==> src/rtl/gfx256_pixel_unpack.sv <==
// Streaming unpacker: one 256-bit memory word -> up to 32 right-justified 8/16/24/32-bit pixels.
// Optional GFX256_UNPACK_SKID_EN adds a second word register for back-to-back words with no bubble.
module gfx256_pixel_unpack (
  input  logic         clk_i,
  input  logic         rst_i,
  input  logic [1:0]   color_depth_i,
  input  logic         word_valid_i,
  output logic         word_ready_o,
  input  logic [255:0] word_i,
  input  logic [7:0]   start_mb_i,
  input  logic [5:0]   count_i,
  output logic         pix_valid_o,
  input  logic         pix_ready_i,
  output logic [31:0]  pix_o,
  output logic         pix_last_o,
  output logic         clip_o,
  output logic         busy_o
);

  typedef enum logic {IDLE, EMIT} state_t;

  state_t state_q, state_d;

  logic [255:0] cur_word_q;
  logic [8:0]   cur_pos_q;
  logic [1:0]   cur_depth_q;
  logic [5:0]   cur_left_q;
  logic         clip_q;

  logic [5:0]   bytes_left, avail, in_n;
  logic         in_clip;
  logic [8:0]   in_pos, bpp;
  logic         accept, pix_hs, fin, load_in, load_buf, ready_raw, buf_busy;
  logic [31:0]  pix_raw, mask;
  logic         unused_lsbs;

  assign unused_lsbs = ^start_mb_i[2:0];

  // Pixels that fit entirely between the start byte and the end of the word.
  always_comb begin
    bytes_left = 6'd32 - {1'b0, start_mb_i[7:3]};
    case (color_depth_i)
      2'd0:    avail = bytes_left;
      2'd1:    avail = bytes_left >> 1;
      2'd2:    avail = bytes_left / 6'd3;
      default: avail = bytes_left >> 2;
    endcase
    in_clip = count_i > avail;
    in_n    = in_clip ? avail : count_i;
  end

  assign in_pos = {1'b0, start_mb_i[7:3], 3'b000};
  assign bpp    = {3'b000, ({1'b0, cur_depth_q} + 3'd1), 3'b000};

  assign accept  = word_valid_i & word_ready_o;
  assign pix_hs  = pix_valid_o & pix_ready_i;
  assign fin     = pix_hs & (cur_left_q == 6'd1);
  assign load_in = accept & (in_n != 6'd0) & ((state_q == IDLE) | fin);

`ifdef GFX256_UNPACK_SKID_EN
  logic         buf_valid_q;
  logic [255:0] buf_word_q;
  logic [8:0]   buf_pos_q;
  logic [1:0]   buf_depth_q;
  logic [5:0]   buf_n_q;
  logic         to_buf;

  // Zero-pixel words are never buffered, so a buffered word always has work.
  assign to_buf    = accept & (in_n != 6'd0) & (state_q == EMIT) & ~fin;
  assign load_buf  = fin & buf_valid_q;
  assign ready_raw = (state_q == IDLE) | ~buf_valid_q;
  assign buf_busy  = buf_valid_q;

  always_ff @(posedge clk_i) begin
    if (rst_i) begin
      buf_valid_q <= 1'b0;
      buf_word_q  <= '0;
      buf_pos_q   <= '0;
      buf_depth_q <= '0;
      buf_n_q     <= '0;
    end else if (to_buf) begin
      buf_valid_q <= 1'b1;
      buf_word_q  <= word_i;
      buf_pos_q   <= in_pos;
      buf_depth_q <= color_depth_i;
      buf_n_q     <= in_n;
    end else if (load_buf) begin
      buf_valid_q <= 1'b0;
    end
  end
`else
  assign load_buf  = 1'b0;
  assign ready_raw = (state_q == IDLE);
  assign buf_busy  = 1'b0;
`endif

  always_comb begin
    state_d = state_q;
    case (state_q)
      IDLE:    if (load_in) state_d = EMIT;
      EMIT:    if (fin && !(load_in || load_buf)) state_d = IDLE;
      default: state_d = IDLE;
    endcase
  end

  always_ff @(posedge clk_i) begin
    if (rst_i) state_q <= IDLE;
    else       state_q <= state_d;
  end

  always_ff @(posedge clk_i) begin
    if (rst_i) begin
      cur_word_q  <= '0;
      cur_pos_q   <= '0;
      cur_depth_q <= '0;
      cur_left_q  <= '0;
      clip_q      <= 1'b0;
    end else begin
      clip_q <= accept & in_clip;
      if (load_in) begin
        cur_word_q  <= word_i;
        cur_pos_q   <= in_pos;
        cur_depth_q <= color_depth_i;
        cur_left_q  <= in_n;
      end else if (load_buf) begin
`ifdef GFX256_UNPACK_SKID_EN
        cur_word_q  <= buf_word_q;
        cur_pos_q   <= buf_pos_q;
        cur_depth_q <= buf_depth_q;
        cur_left_q  <= buf_n_q;
`endif
      end else if (pix_hs) begin
        cur_pos_q  <= cur_pos_q + bpp;
        cur_left_q <= cur_left_q - 6'd1;
      end
    end
  end

  always_comb begin
    case (cur_depth_q)
      2'd0:    mask = 32'h0000_00FF;
      2'd1:    mask = 32'h0000_FFFF;
      2'd2:    mask = 32'h00FF_FFFF;
      default: mask = 32'hFFFF_FFFF;
    endcase
  end

  assign pix_raw = 32'(cur_word_q >> cur_pos_q);

  // Outputs are forced low while reset is held, not just after the reset edge.
  assign word_ready_o = ~rst_i & ready_raw;
  assign pix_valid_o  = ~rst_i & (state_q == EMIT);
  assign pix_last_o   = pix_valid_o & (cur_left_q == 6'd1);
  assign pix_o        = pix_valid_o ? (pix_raw & mask) : '0;
  assign clip_o       = ~rst_i & clip_q;
  assign busy_o       = ~rst_i & ((state_q == EMIT) | buf_busy);

endmodule

==> config.mk <==
export PLATFORM = ihp-sg13g2
export DESIGN_NAME = gfx256_pixel_unpack
export DESIGN_NICKNAME = d
export VERILOG_FILES = /design/src/rtl/gfx256_pixel_unpack.sv
export SDC_FILE = /design/constraint.sdc
export NUM_CORES = 1
export LEC_CHECK = 0
export ABC_CLOCK_PERIOD_IN_PS = 6090
export BUFFER_PORTS_ARGS = -buffer_cell sg13g2_buf_2
export CAP_MARGIN = 10
export CORE_ASPECT_RATIO = 2
export CORE_MARGIN = 22
export CORE_UTILIZATION = 50
export CTS_CLUSTER_SIZE = 4
export DETAILED_ROUTE_END_ITERATION = 8
export GPL_TIMING_DRIVEN = 0
export HOLD_SLACK_MARGIN = 0.06
export PLACE_DENSITY_LB_ADDON = 0.3
export SYNTH_ARGS = -nofsm -noshare
export SYNTH_HDL_FRONTEND = slang
export SYNTH_SLANG_ARGS = --single-unit
==> constraint.sdc <==
create_clock -name clk_i -period 6.09 [get_ports clk_i]
set_input_delay 0.609 -clock clk_i [delete_from_list [all_inputs] [get_ports clk_i]]
set_output_delay 0.609 -clock clk_i [all_outputs]
set_load 0.05 [all_outputs]
==> results of run 1 <==
==> where the power goes <==
group / switching [W] / total [W] / internal (W)
clock network: 0.000816 / 0.00312 / 0.00230
logic: 0.000602 / 0.00133 / 0.000729
registers: 0.0000986 / 0.00266 / 0.00256
total: 0.00152 / 0.00710 / 0.00559
==> final cells by class <==
| cell class | count | area [um2] | share of cell area, % |
|---|---|---|---|
| buffer | 209 | 3250 | 6.60 |
| clock buffer | 97 | 4400 | 8.95 |
| tie | 272 | 1970 | 4.01 |
| timing repair buffer | 469 | 3950 | 8.02 |
| multi-input combinational | 1544 | 22200 | 45.1 |
| sequential | 272 | 13300 | 27.1 |
| inverter | 13 | 83.5 | 0.170 |
==> metrics by stage <==
step	setup WS (ps)	utilization, %	power, W	hold WS, ps
2_1_floorplan	3710	-	0.00355	280
3_3_place_gp	3230	56.3	0.00386	297
3_5_place_dp	2170	57.8	0.00395	302
4_1_cts	2480	63.5	0.00706	312
5_1_grt	2330	63.6	0.00722	317
6_report	2440	63.6	0.00710	310
==> registers in the layout, summed over array words and instances, names as in the netlist <==
name and cells:
cur_left_q 6, state_q 1, clip_q 1, cur_pos_q 6, cur_depth_q 2, cur_word_q 256
==> synth_stat cells (all sizes together), types with 2 or more instances <==
library cell | count | area [um2]
nor4 | 4 | 54.4
nor2b | 25 | 227
nand2b | 275 | 3590
a22oi | 29 | 315
or4 | 2 | 29.0
nor3 | 33 | 307
and2 | 24 | 218
or2 | 4 | 36.3
nand3b | 2 | 25.4
xor2 | 5 | 72.6
and4 | 2 | 29.0
nand2 | 286 | 2080
buf | 209 | 3250
mux2 | 275 | 4990
nor2 | 65 | 475
a221oi | 9 | 131
mux4 | 124 | 4720
o21ai | 36 | 327
or3 | 2 | 25.4
a21oi | 311 | 4180
a21o | 9 | 114
xnor2 | 9 | 131
inv | 13 | 83.5
dfrbpq | 272 | 13300
nand3 | 11 | 99.8
==> critical path, stage by stage <==
cell and delay, ps:
sg13g2_buf_2 80, sg13g2_buf_16 80, sg13g2_buf_1 150, sg13g2_nor4_2 200
sg13g2_buf_8 120, sg13g2_buf_1 160, sg13g2_nand2b_1 110, sg13g2_nor3_1 100
sg13g2_nor2b_1 50, sg13g2_o21ai_1 80, sg13g2_buf_1 120, sg13g2_mux2_1 200
sg13g2_a221oi_1 230, sg13g2_buf_8 190, sg13g2_buf_16 110, sg13g2_buf_1 620
sg13g2_buf_16 230, sg13g2_buf_1 170, sg13g2_nand2b_2 140, sg13g2_a21oi_2 60
==> final timing paths <==
check	cells past startpoint	slack, ps	endpoint
max	20	2440	cur_word_q[235]$_SDFFE_PP0P_
min	2	310	cur_word_q[0]$_SDFFE_PP0P_
max reg2reg	11	3690	cur_word_q[235]$_SDFFE_PP0P_
min reg2reg	2	310	cur_word_q[0]$_SDFFE_PP0P_
==> cell families (layout without fill, tap and decap cells) <==
logic type / after synthesis / count (layout) / synth area share (%)
buf+inv: 222 / 788 / 8.57
mux: 399 / 399 / 25.0
flops: 272 / 272 / 34.3
other cells: 1 / 272 / 0.0187
xor+xnor: 14 / 14 / 0.523
compound gates: 394 / 394 / 13.0
simple gates: 737 / 737 / 18.6
==> routing by layer <==
metal / routed length, um / share of wire [%] / global-route usage [%] / vias up
Metal2: 57500 / 45 / 37.3 / 9282
Metal5: 998 / 0.78 / 0 / -
Metal4: 24400 / 19 / 8.57 / 195
Metal3: 45000 / 35 / 19.5 / 1569
Metal1: - / - / - / 8955
==> results.md, run 1 <==
* Crit. Startpoint: start_mb_i[3]
* Final Cycle Share at 59.9%
* Count of standard-cell rows at between 100 and 150
* Violations in the final reports: fanout limit
* Worst slew margin at 66.8%
* Post-route design area at about 50000 um2
* Fraction of layout instances using a drive strength above 1 at 32.5%
* Time the final worst path needs with I/O delays and setup at 3650 ps
* DRC marker count from the first detailed-route iteration at 2066
* Core box area at 77400 um2
* Worst vdd ir at 3.92 mV
* Top FF cell, synth: sg13g2_dfrbpq_1
* Slew @ Worst Pin at roughly 830 ps
* Number of CTS-inserted buffers at 85
* Critical path start-end classification: in -> reg
* Synth-to-layout area growth at 26.5%
* Number of antenna violations at the first check in global routing at 0
* Via count at 20.0k
* Die Area at 106000 um2
* Clock tree from TritonCTS: built
* Worst endpoint data arrival time at 3840 ps
* GPL Wtd Cong at 0.733
* Unrepaired setup endpoints after global routing: false
* DRC violations left at 0
* Post-cts repair resize count at 0
* Final-report setup violation count at 0
* Start point of the worst min-delay path: cur_word_q[0]$_SDFFE_PP0P_
* Clock Sink Count at 272
* Avg Cell Area, Syn at 19.1 um2
* Number of warnings issued by yosys at 1
* Number of top-level design ports at 313
* Most common library cell in the layout ignoring fill and taps: sg13g2_buf_2
* Average wire length per cell after detail routing at 44.5 um
* Number of synthesized register bits at 272
* Wire length after detailed routing at 128000 um
* Mapped Area at 38900 um2
* Drt via density at 6.95
* Leakage power at between 2000 and 2500 nW
* Final Hold Fails at 0
* Sequential area share after synthesis at 34.3%
* Highest Clock Rate at 274 MHz
* Max-slew violation count at 0
* Max-capacitance violation count at 0
* Maximum number of pins on one net before global-route repair at 17
* CP required at 6290 ps
* Final Net Count at about 3.1k
* Element type at the critical path start: primary input
* Number of post-CTS setup repair buffers at 0
* Num tapcells at 0
* Starting density of the core at between 50 and 60%
* Non-filler instance count after layout at ~2.9k
* GRT Resource Usage Total at 15.6%
* Clk root buf: sg13g2_buf_16
* Type of destination of the critical path: flip-flop
* Top library cells by usage in the layout, fill and taps aside: sg13g2_buf_2 (305), sg13g2_buf_1 (298), sg13g2_nand2_1 (286), sg13g2_mux2_1 (275)
* Half-perimeter wire length after detailed placement at about 110000 um
* Number of antenna-violating nets in the routed design at 0
* PD cells at 144 nW/um2
* Count of unique library cells instantiated by Yosys at 39
* Number of buffers between clock root and the deepest sink at 3
* Number of levels in the clock H-tree at 4
* Post-CTS Hold Fix Bufs at 0
* Clock transition at the register clock pins on the worst setup and hold paths after CTS at approximately 20 ps
* Worst-Skew Late Latency at around 330 ps
* Status: finished with violations
* Total of fill cells in the finished design at between 3k and 4k
* Setup TNS at 0 ps
* Die Width at around 240 um
* Startpoint of the worst register-to-register path: state_q$_SDFF_PP0_
* Initial DRT Pass Iterations at 7
* Number of cells produced by synthesis at 2039
* Via count of the first global-routing pass at a little under 20k
* Crit Path Max Fanout at 8
* Worst Hold Class: reg -> reg
* Number of buffer cells added on primary ports at between 200 and 300
* Aggregate global routing overflow at 0
* Antenna diode count at 0
* Placed instance area at 44700 um2
* Vertical die dimension at 438 um
* Pins over their fanout limit at 1
* Global-route wire length before repair at 175000 um
* Setup skew after layout at 16.7 ps
* Placed Cells incl. Taps at 2773
Note: power is estimated with default switching activity, not from simulation.
==> run 2: changes to the inputs <==
--- a/config.mk
+++ b/config.mk
@@ -5,7 +5,7 @@
 export SDC_FILE = /design/constraint.sdc
 export NUM_CORES = 1
 export LEC_CHECK = 0
-export ABC_CLOCK_PERIOD_IN_PS = 6090
+export ABC_CLOCK_PERIOD_IN_PS = 3400
 export BUFFER_PORTS_ARGS = -buffer_cell sg13g2_buf_2
 export CAP_MARGIN = 10
 export CORE_ASPECT_RATIO = 2
==> constraint.sdc (replaced) <==
create_clock -name clk_i -period 3.4 [get_ports clk_i]
set_input_delay 0.34 -clock clk_i [delete_from_list [all_inputs] [get_ports clk_i]]
set_output_delay 0.34 -clock clk_i [all_outputs]
set_load 0.05 [all_outputs]
==> run 2 against run 1 <==
  * Setup slack worse by 2300 ps
  * Global-route usage stayed put
  * The flow still finishes with violations (fanout limit)
  * Clock power is 79% higher
  * Register-to-register slack worse by 2600 ps
  * Power is 79% higher
  * Sequential power is 79% higher
  * Critical path type is now reg -> out
  * Sequential cell count stayed put
  * Sequential share of layout area hardly changed
==> results.md, run 2 (synthesis results as in run 1) <==
* Most flops, register: cur_word_q
* PD cells at 259 nW/um2 (+79%)
* Max-slew violation count at 0 (unchanged)
* Type of destination of the critical path: output port
* Number of antenna-violating nets in the routed design at 0 (unchanged)
* Slew @ Worst Pin at 644 ps (-189 ps)
* Number of top-level design ports at 313 (unchanged)
* Final Hold Fails at 0 (unchanged)
* Worst Hold Class: in -> reg
* Die Area at 106000 um2 (unchanged)
* Fraction of layout instances using a drive strength above 1 at 32.5% (+0.070 points)
* Pins over their fanout limit at 1 (unchanged)
* Half-perimeter wire length after detailed placement at 108000 um (unchanged)
* Initial DRT Pass Iterations at 6 (-1)
* Aggregate global routing overflow at 0 (unchanged)
* Total power at 0.0127 W (+79%)
* Top library cells by usage in the layout, fill and taps aside: sg13g2_buf_2 (307), sg13g2_buf_1 (296), sg13g2_nand2_1 (286), sg13g2_mux2_1 (275)
* Antenna diode count at 0 (unchanged)
* DRC marker count from the first detailed-route iteration at 2051 (-0.73%)
* Time the final worst path needs with I/O delays and setup at about 3300 ps
* Clk root buf: sg13g2_buf_16
* Worst vdd ir at 7.02 mV (+79%)
* Global-route wire length before repair at 175000 um (unchanged)
* Starting density of the core at 50.2% (unchanged)
* Clock tree from TritonCTS: built
* Number of antenna violations at the first check in global routing at 0 (unchanged)
* Number of buffer cells added on primary ports at 299 (unchanged)
* Average wire length per cell after detail routing at 44.5 um (about the same)
* Worst slack at placement at -252 ps (-2420 ps)
* Final core utilization at 63.6% (about the same)
* Via count at 20.0k (+0.17%)
* GRT Resource Usage Total at 15.6% (unchanged)
* Number of flip-flops under the largest register name at 256 (unchanged)
* Drt via density at 6.97 (+0.17%)
* Critical path start-end classification: reg -> out
* Element type at the critical path start: flip-flop
* Worst endpoint data arrival time at 2960 ps (-880 ps)
* Violations in the final reports: fanout limit
* Max-capacitance violation count at 0 (unchanged)
* Num tapcells at 0 (unchanged)
* Most common library cell in the layout ignoring fill and taps: sg13g2_buf_2
* CP required at 3060 ps (-3230 ps)
* Vertical die dimension at 438 um (unchanged)
* Number of buffers between clock root and the deepest sink at 3 (unchanged)
* Final Net Count at 3142 (unchanged)
* GPL Wtd Cong at 0.733 (unchanged)
* Die Width at 241 um (unchanged)
* DRC violations left at 0 (unchanged)
* Unrepaired setup endpoints after global routing: false
* Number of levels in the clock H-tree at 4 (unchanged)
* Wire length after detailed routing at 128000 um (about the same)
* Crit Path Max Fanout at 8 (unchanged)
* Status: finished with violations
* Final Cycle Share at between 90% and 100%
* Number of CTS-inserted buffers at 85 (unchanged)
* Worst-Skew Late Latency at 330 ps (about the same)
* Synth-to-layout area growth at 26.5% (about the same)
* PnR worst setup slack at 97.0 ps (-2350 ps)
* Worst slew margin at 74.3% (+7.5 points)
* Core box area at 77400 um2 (unchanged)
* Setup skew after layout at 16.7 ps (-0.0858 ps)
* Count of standard-cell rows at 104 (unchanged)
* Largest registers: cur_word_q: 256 flops, cur_left_q: 6 flops, cur_pos_q: 6 flops
* Clock Sink Count at 272 (unchanged)
* Maximum number of pins on one net before global-route repair at 17 (unchanged)
* Highest Clock Rate at about 300 MHz
* Via count of the first global-routing pass at 19.7k (unchanged)
* Leakage power at 2150 nW (about the same)
* Clock transition at the register clock pins on the worst setup and hold paths after CTS at 20 ps (about the same)
* Final-report setup violation count at 0 (unchanged)
-- run 2: routing by layer --
metal / global-route usage, % / vias to the layer above / wire length (um)
Metal1: - / 8952 / -
Metal2: 37.3 / 9223 / 57300
Metal3: 19.5 / 1645 / 45200
Metal4: 8.57 / 216 / 24700
Metal5: 0 / - / 836
-- run 2: per-stage QoR --
| stage | instances | hold WS (ps) | area (um2) | TNS (ps) |
|---|---|---|---|---|
| floorplan | 2310 | 280 | 40800 | 0 |
| global placement | 2609 | 297 | 43500 | 0 |
| detailed placement | 2773 | 302 | 44700 | -21680 |
| CTS | 2870 | 102 | 49100 | 0 |
| global route | 2876 | 92.5 | 49200 | 0 |
| finish | 2876 | 189 | 49200 | 0 |
-- run 2: final cells by class --
| cell class | count | area (um2) |
|---|---|---|
| buffer | 209 | 3250 |
| clock buffer | 97 | 4400 |
| fill | 3799 | 28200 |
| inverter | 13 | 83.5 |
| multi-input combinational | 1544 | 22200 |
| sequential | 272 | 13300 |
| tie | 272 | 1970 |
| timing repair buffer | 469 | 3950 |
-- run 2: power breakdown --
| part | switching (W) | total (W) | internal (W) |
|---|---|---|---|
| Sequential | 0.000176 | 0.00476 | 0.00458 |
| Combinational | 0.00108 | 0.00238 | 0.00130 |
| Clock | 0.00146 | 0.00558 | 0.00412 |
| Total | 0.00272 | 0.0127 | 0.0100 |
-- run 2: worst paths after layout --
kind                                    from  cells past startpoint                           end  slack [ps]
setup / recovery   cur_pos_q[3]$_SDFFE_PP0P_                     10                      pix_o[3]         100
hold / removal                   word_i[194]                      3  cur_word_q[194]$_SDFFE_PP0P_         190
setup reg to reg   cur_pos_q[3]$_SDFFE_PP0P_                      9     cur_pos_q[3]$_SDFFE_PP0P_        1090
hold reg to reg   cur_word_q[0]$_SDFFE_PP0P_                      2    cur_word_q[0]$_SDFFE_PP0P_         310
-- run 2: repair_timing --
item,in CTS,in global routing
endpoints found under the setup margin,0,55
setup buffers,0,0
hold buffers,0,0
resized for setup,0,2
-- run 2: critical path, cell delays in order (launching register included) --
cell and delay [ps]:
sg13g2_dfrbpq_1 170, sg13g2_buf_1 90, sg13g2_buf_1 190, sg13g2_buf_1 240
sg13g2_buf_1 420, sg13g2_buf_1 250, sg13g2_buf_1 440, sg13g2_mux4_1 340
sg13g2_mux4_1 190, sg13g2_and2_1 130, sg13g2_buf_2 160
==> run 3: changes to the inputs <==
--- a/config.mk
+++ b/config.mk
@@ -5,12 +5,13 @@
 export SDC_FILE = /design/constraint.sdc
 export NUM_CORES = 1
 export LEC_CHECK = 0
-export ABC_CLOCK_PERIOD_IN_PS = 3400
+export ABC_CLOCK_PERIOD_IN_PS = 3200
 export BUFFER_PORTS_ARGS = -buffer_cell sg13g2_buf_2
 export CAP_MARGIN = 10
 export CORE_ASPECT_RATIO = 2
 export CORE_MARGIN = 22
 export CORE_UTILIZATION = 50
+export CTS_BUF_LIST = sg13g2_buf_2 sg13g2_buf_4 sg13g2_buf_8
 export CTS_CLUSTER_SIZE = 4
 export DETAILED_ROUTE_END_ITERATION = 8
 export GPL_TIMING_DRIVEN = 0
==> constraint.sdc (replaced) <==
create_clock -name clk_i -period 3.2 [get_ports clk_i]
set_input_delay 0.32 -clock clk_i [delete_from_list [all_inputs] [get_ports clk_i]]
set_output_delay 0.32 -clock clk_i [all_outputs]
set_load 0.05 [all_outputs]
==> run 3 against run 2 <==
  * The flow still finishes with violations (fanout limit)
  * Non-clock buffer count is 19 higher
  * Largest cell class unchanged
  * Clock-buffer cell count stayed put
  * Highest routed layer unchanged
  * First-iteration DRC count is 9.8% higher
  * Largest power group is now registers
  * Sequential cell count stayed put
==> results.md, run 3 (synthesis results as in run 1) <==
* Status: finished with violations
* Violations in the final reports: fanout limit
* Max-capacitance violation count at 0 (unchanged)
* Relative contribution of combinational cells to total power at 23.1% (+4.4 points)
* Starting density of the core at 50.2% (unchanged)
* Clock Sink Count at 272 (unchanged)
* Worst-Skew Late Latency at 350 ps (+20 ps)
* Global-route wire length before repair at 173000 um (-1.1%)
* Number of top-level design ports at 313 (unchanged)
* Element type at the critical path start: flip-flop
* Final Net Count at 3161 (+0.60%)
* Number of post-CTS setup repair buffers at 0 (unchanged)
* PnR worst setup slack at 36.4 ps (-60.6 ps)
* Leakage power at 2190 nW (+2.0%)
* Sequential power share at 46.0% (+8.6 points)
* Largest registers: cur_word_q: 256 flops, cur_left_q: 6 flops, cur_pos_q: 6 flops
* DRC violations left at 0 (unchanged)
* Worst slew margin at 78.8% (+4.4 points)
* GPL Wtd Cong at 0.733 (unchanged)
* Layer carrying the most global-route usage: Metal2
* Via count of the first global-routing pass at 19.7k (-0.096%)
* Net Sw Power at 0.00250 W (-7.9%)
* Final Cycle Share at 98.9%
* Number of buffers between clock root and the deepest sink at 3 (unchanged)
* Reg area at 13300 um2 (unchanged)
* Setup skew after layout at 13.7 ps (-3.00 ps)
* Average wire length per cell after detail routing at 43.9 um (-1.5%)
* Clock tree from TritonCTS: built
* Switching part of the total power at 22.8% (+1.5 points)
* Pins over their fanout limit at 1 (unchanged)
* Num tapcells at 0 (unchanged)
* Metal2 global-route usage at 36.6% (-0.76 points)
* Number of buffer cells added on primary ports at 299 (unchanged)
* Grt Metal3 use at 19.4% (-0.14 points)
* Maximum number of pins on one net before global-route repair at 17 (unchanged)
* Wire length on Metal3 at 45000 um (-0.58%)
* CP required at 2880 ps (-180 ps)
* Number of flip-flops under the largest register name at 256 (unchanged)
* Multi-input combinational cell area at 22200 um2 (unchanged)
* Vertical die dimension at 438 um (unchanged)
* Fraction of layout instances using a drive strength above 1 at 32.6% (+0.063 points)
* Unrepaired setup endpoints after global routing: false
* Critical path buffer and inverter count at 6 (-1)
* Critical Path Slowest Stage Cell: sg13g2_buf_1
* Sum of routed wire segments on Metal2 at 56500 um (-1.3%)
* Type of destination of the critical path: output port
* Time the final worst path needs with I/O delays and setup at 3160 ps
* Number of antenna-violating nets in the routed design at 0 (unchanged)
* Worst Hold Class: in -> reg
* Clk root buf: sg13g2_buf_8
* Number of levels in the clock H-tree at 4 (unchanged)
* Highest Clock Rate at 316 MHz
* Cell internal power dissipation at 0.00846 W (-15%)
* Number of cells on the worst reg-to-reg path at 10 (+1)
* Clk pwr share at 30.8% (-13 points)
* Critical path start-end classification: reg -> out
* Via count at 20.0k (-0.41%)
* Number of antenna violations at the first check in global routing at 0 (unchanged)
* Total power at 0.0110 W (-14%)
* Most common library cell in the layout ignoring fill and taps: sg13g2_buf_2
* Slew @ Worst Pin at 533 ps (-111 ps)
* Max-slew violation count at 0 (unchanged)
* Most flops, register: cur_word_q
* Max stage delay on crit path at 310 ps (-130 ps)
* GRT Resource Usage Total at 15.4% (-0.17 points)
* Final-report setup violation count at 0 (unchanged)
* Worst slack at placement at -432 ps (-180 ps)
* Kind of cell adding the most delay to the critical path: buffers and inverters
* Count of standard-cell rows at 104 (unchanged)
* Die Area at 106000 um2 (unchanged)
* Start point of the worst min-delay path: word_i[250]
* Metal4 demand-to-capacity share in global routing at 8.66% (+0.086 points)
* Crit Path Max Fanout at 8 (unchanged)
* Core box area at 77400 um2 (unchanged)
* Wire length after detailed routing at 127000 um (-0.83%)
* Register-to-Register Setup Slack at 980 ps (-110 ps)
* Top library cells by usage in the layout, fill and taps aside: sg13g2_buf_2 (315), sg13g2_buf_1 (288), sg13g2_nand2_1 (286), sg13g2_mux2_1 (275)
* Aggregate global routing overflow at 0 (unchanged)
* Antenna diode count at 0 (unchanged)
* Total of fill cells in the finished design at 3988 (+5.0%)
* WL Metal4 at 24300 um (-1.3%)
* DRC marker count from the first detailed-route iteration at 2253 (+9.8%)
* Synth-to-layout area growth at 21.9%
* Hold path cells at 3 (unchanged)
* End point of the worst hold path: cur_word_q[250]$_SDFFE_PP0P_
* Initial DRT Pass Iterations at 5 (-1)
* PD cells at 231 nW/um2 (-11%)
* Final Hold Fails at 0 (unchanged)
* Most used cell, CP: sg13g2_buf_1
* Startpoint of the worst register-to-register path: cur_pos_q[4]$_SDFFE_PP0P_
* Worst endpoint data arrival time at 2840 ps (-120 ps)
* Crit path cell chain: buf_1 -> buf_1 -> buf_1 -> buf_1 -> buf_1 -> mux2_1 -> mux4_1 -> mux4_1 -> nor2b_1 -> buf_2
* Endpoint of the most critical register-to-register path: cur_pos_q[8]$_SDFFE_PP0P_
* Die Width at 241 um (unchanged)
* Worst vdd ir at 6.77 mV (-3.7%)
* Half-perimeter wire length after detailed placement at 108000 um (unchanged)
* Drt via density at 6.89 (-1.1%)
* Number of CTS-inserted buffers at 85 (unchanged)
* Clock transition at the register clock pins on the worst setup and hold paths after CTS at 30 ps (about the same)
[run 3: cell types whose count changed in the layout (fill, tap and decap cells not counted), sizes merged]
cell / previous run / this run
dlygate4sd3: 0 / 19
[run 3: final cells by class]
class	instances	area share, %
clock buffer	97	4.83
tie	272	4.17
sequential	272	28.1
multi-input combinational	1544	46.8
buffer	209	6.85
inverter	13	0.176
timing repair buffer	488	9.02
[run 3: worst max-delay path by stage]
stage,start,end,cells past startpoint
6_report,cur_pos_q[4]$_SDFFE_PP0P_,pix_o[14],10
5_1_grt,cur_pos_q[4]$_SDFFE_PP0P_,pix_o[11],10
4_1_cts,cur_pos_q[3]$_SDFFE_PP0P_,pix_o[11],11
3_5_place_dp,start_mb_i[3],cur_word_q[235]$_SDFFE_PP0P_,20
3_3_place_gp,cur_pos_q[3]$_SDFFE_PP0P_,pix_o[0],8
2_1_floorplan,start_mb_i[4],cur_word_q[243]$_SDFFE_PP0P_,15
[run 3: routing by layer]
metal	up-vias	part of all wire, %
Metal1	8983	-
Metal2	9171	45
Metal3	1576	35
Metal4	223	19
Metal5	-	0.89
[run 3: through the flow]
| stage | util [%] | TNS (ps) | instance area (um2) | hold slack (ps) | cells |
|---|---|---|---|---|---|
| 4_1_cts | 60.8 | 0 | 47000 | 72.9 | 2870 |
| 2_1_floorplan | - | 0 | 40800 | 280 | 2310 |
| 3_5_place_dp | 57.8 | -58690 | 44700 | 302 | 2773 |
| 5_1_grt | 61.3 | 0 | 47400 | 60.0 | 2895 |
| 3_3_place_gp | 56.3 | 0 | 43500 | 297 | 2609 |
| 6_report | 61.3 | 0 | 47400 | 142 | 2895 |
[run 3: what timing repair did]
item | CTS | global route
hold buffers | 0 | 19
endpoints found under the setup margin | 32 | 122
resized for setup | 2 | 8
endpoints found under the hold margin | 0 | 19
[run 3: worst register-to-register path, stage by stage, from the launching register on]
cell and delay (ps):
sg13g2_dfrbpq_1 160, sg13g2_buf_1 180, sg13g2_buf_1 160, sg13g2_buf_1 240, sg13g2_buf_1 230, sg13g2_buf_1 350
sg13g2_nand2_1 110, sg13g2_a21oi_1 190, sg13g2_nand4_1 210, sg13g2_xor2_1 150, sg13g2_nor3_1 100
[run 3: power groups by stage]
stage | logic [W] | clock network [W] | registers (W)
floorplan | 0.00180 | 0 | 0.00497
global placement | 0.00228 | 0 | 0.00507
detailed placement | 0.00243 | 0 | 0.00508
CTS | 0.00244 | 0.00339 | 0.00504
global route | 0.00260 | 0.00353 | 0.00506
finish | 0.00253 | 0.00338 | 0.00505
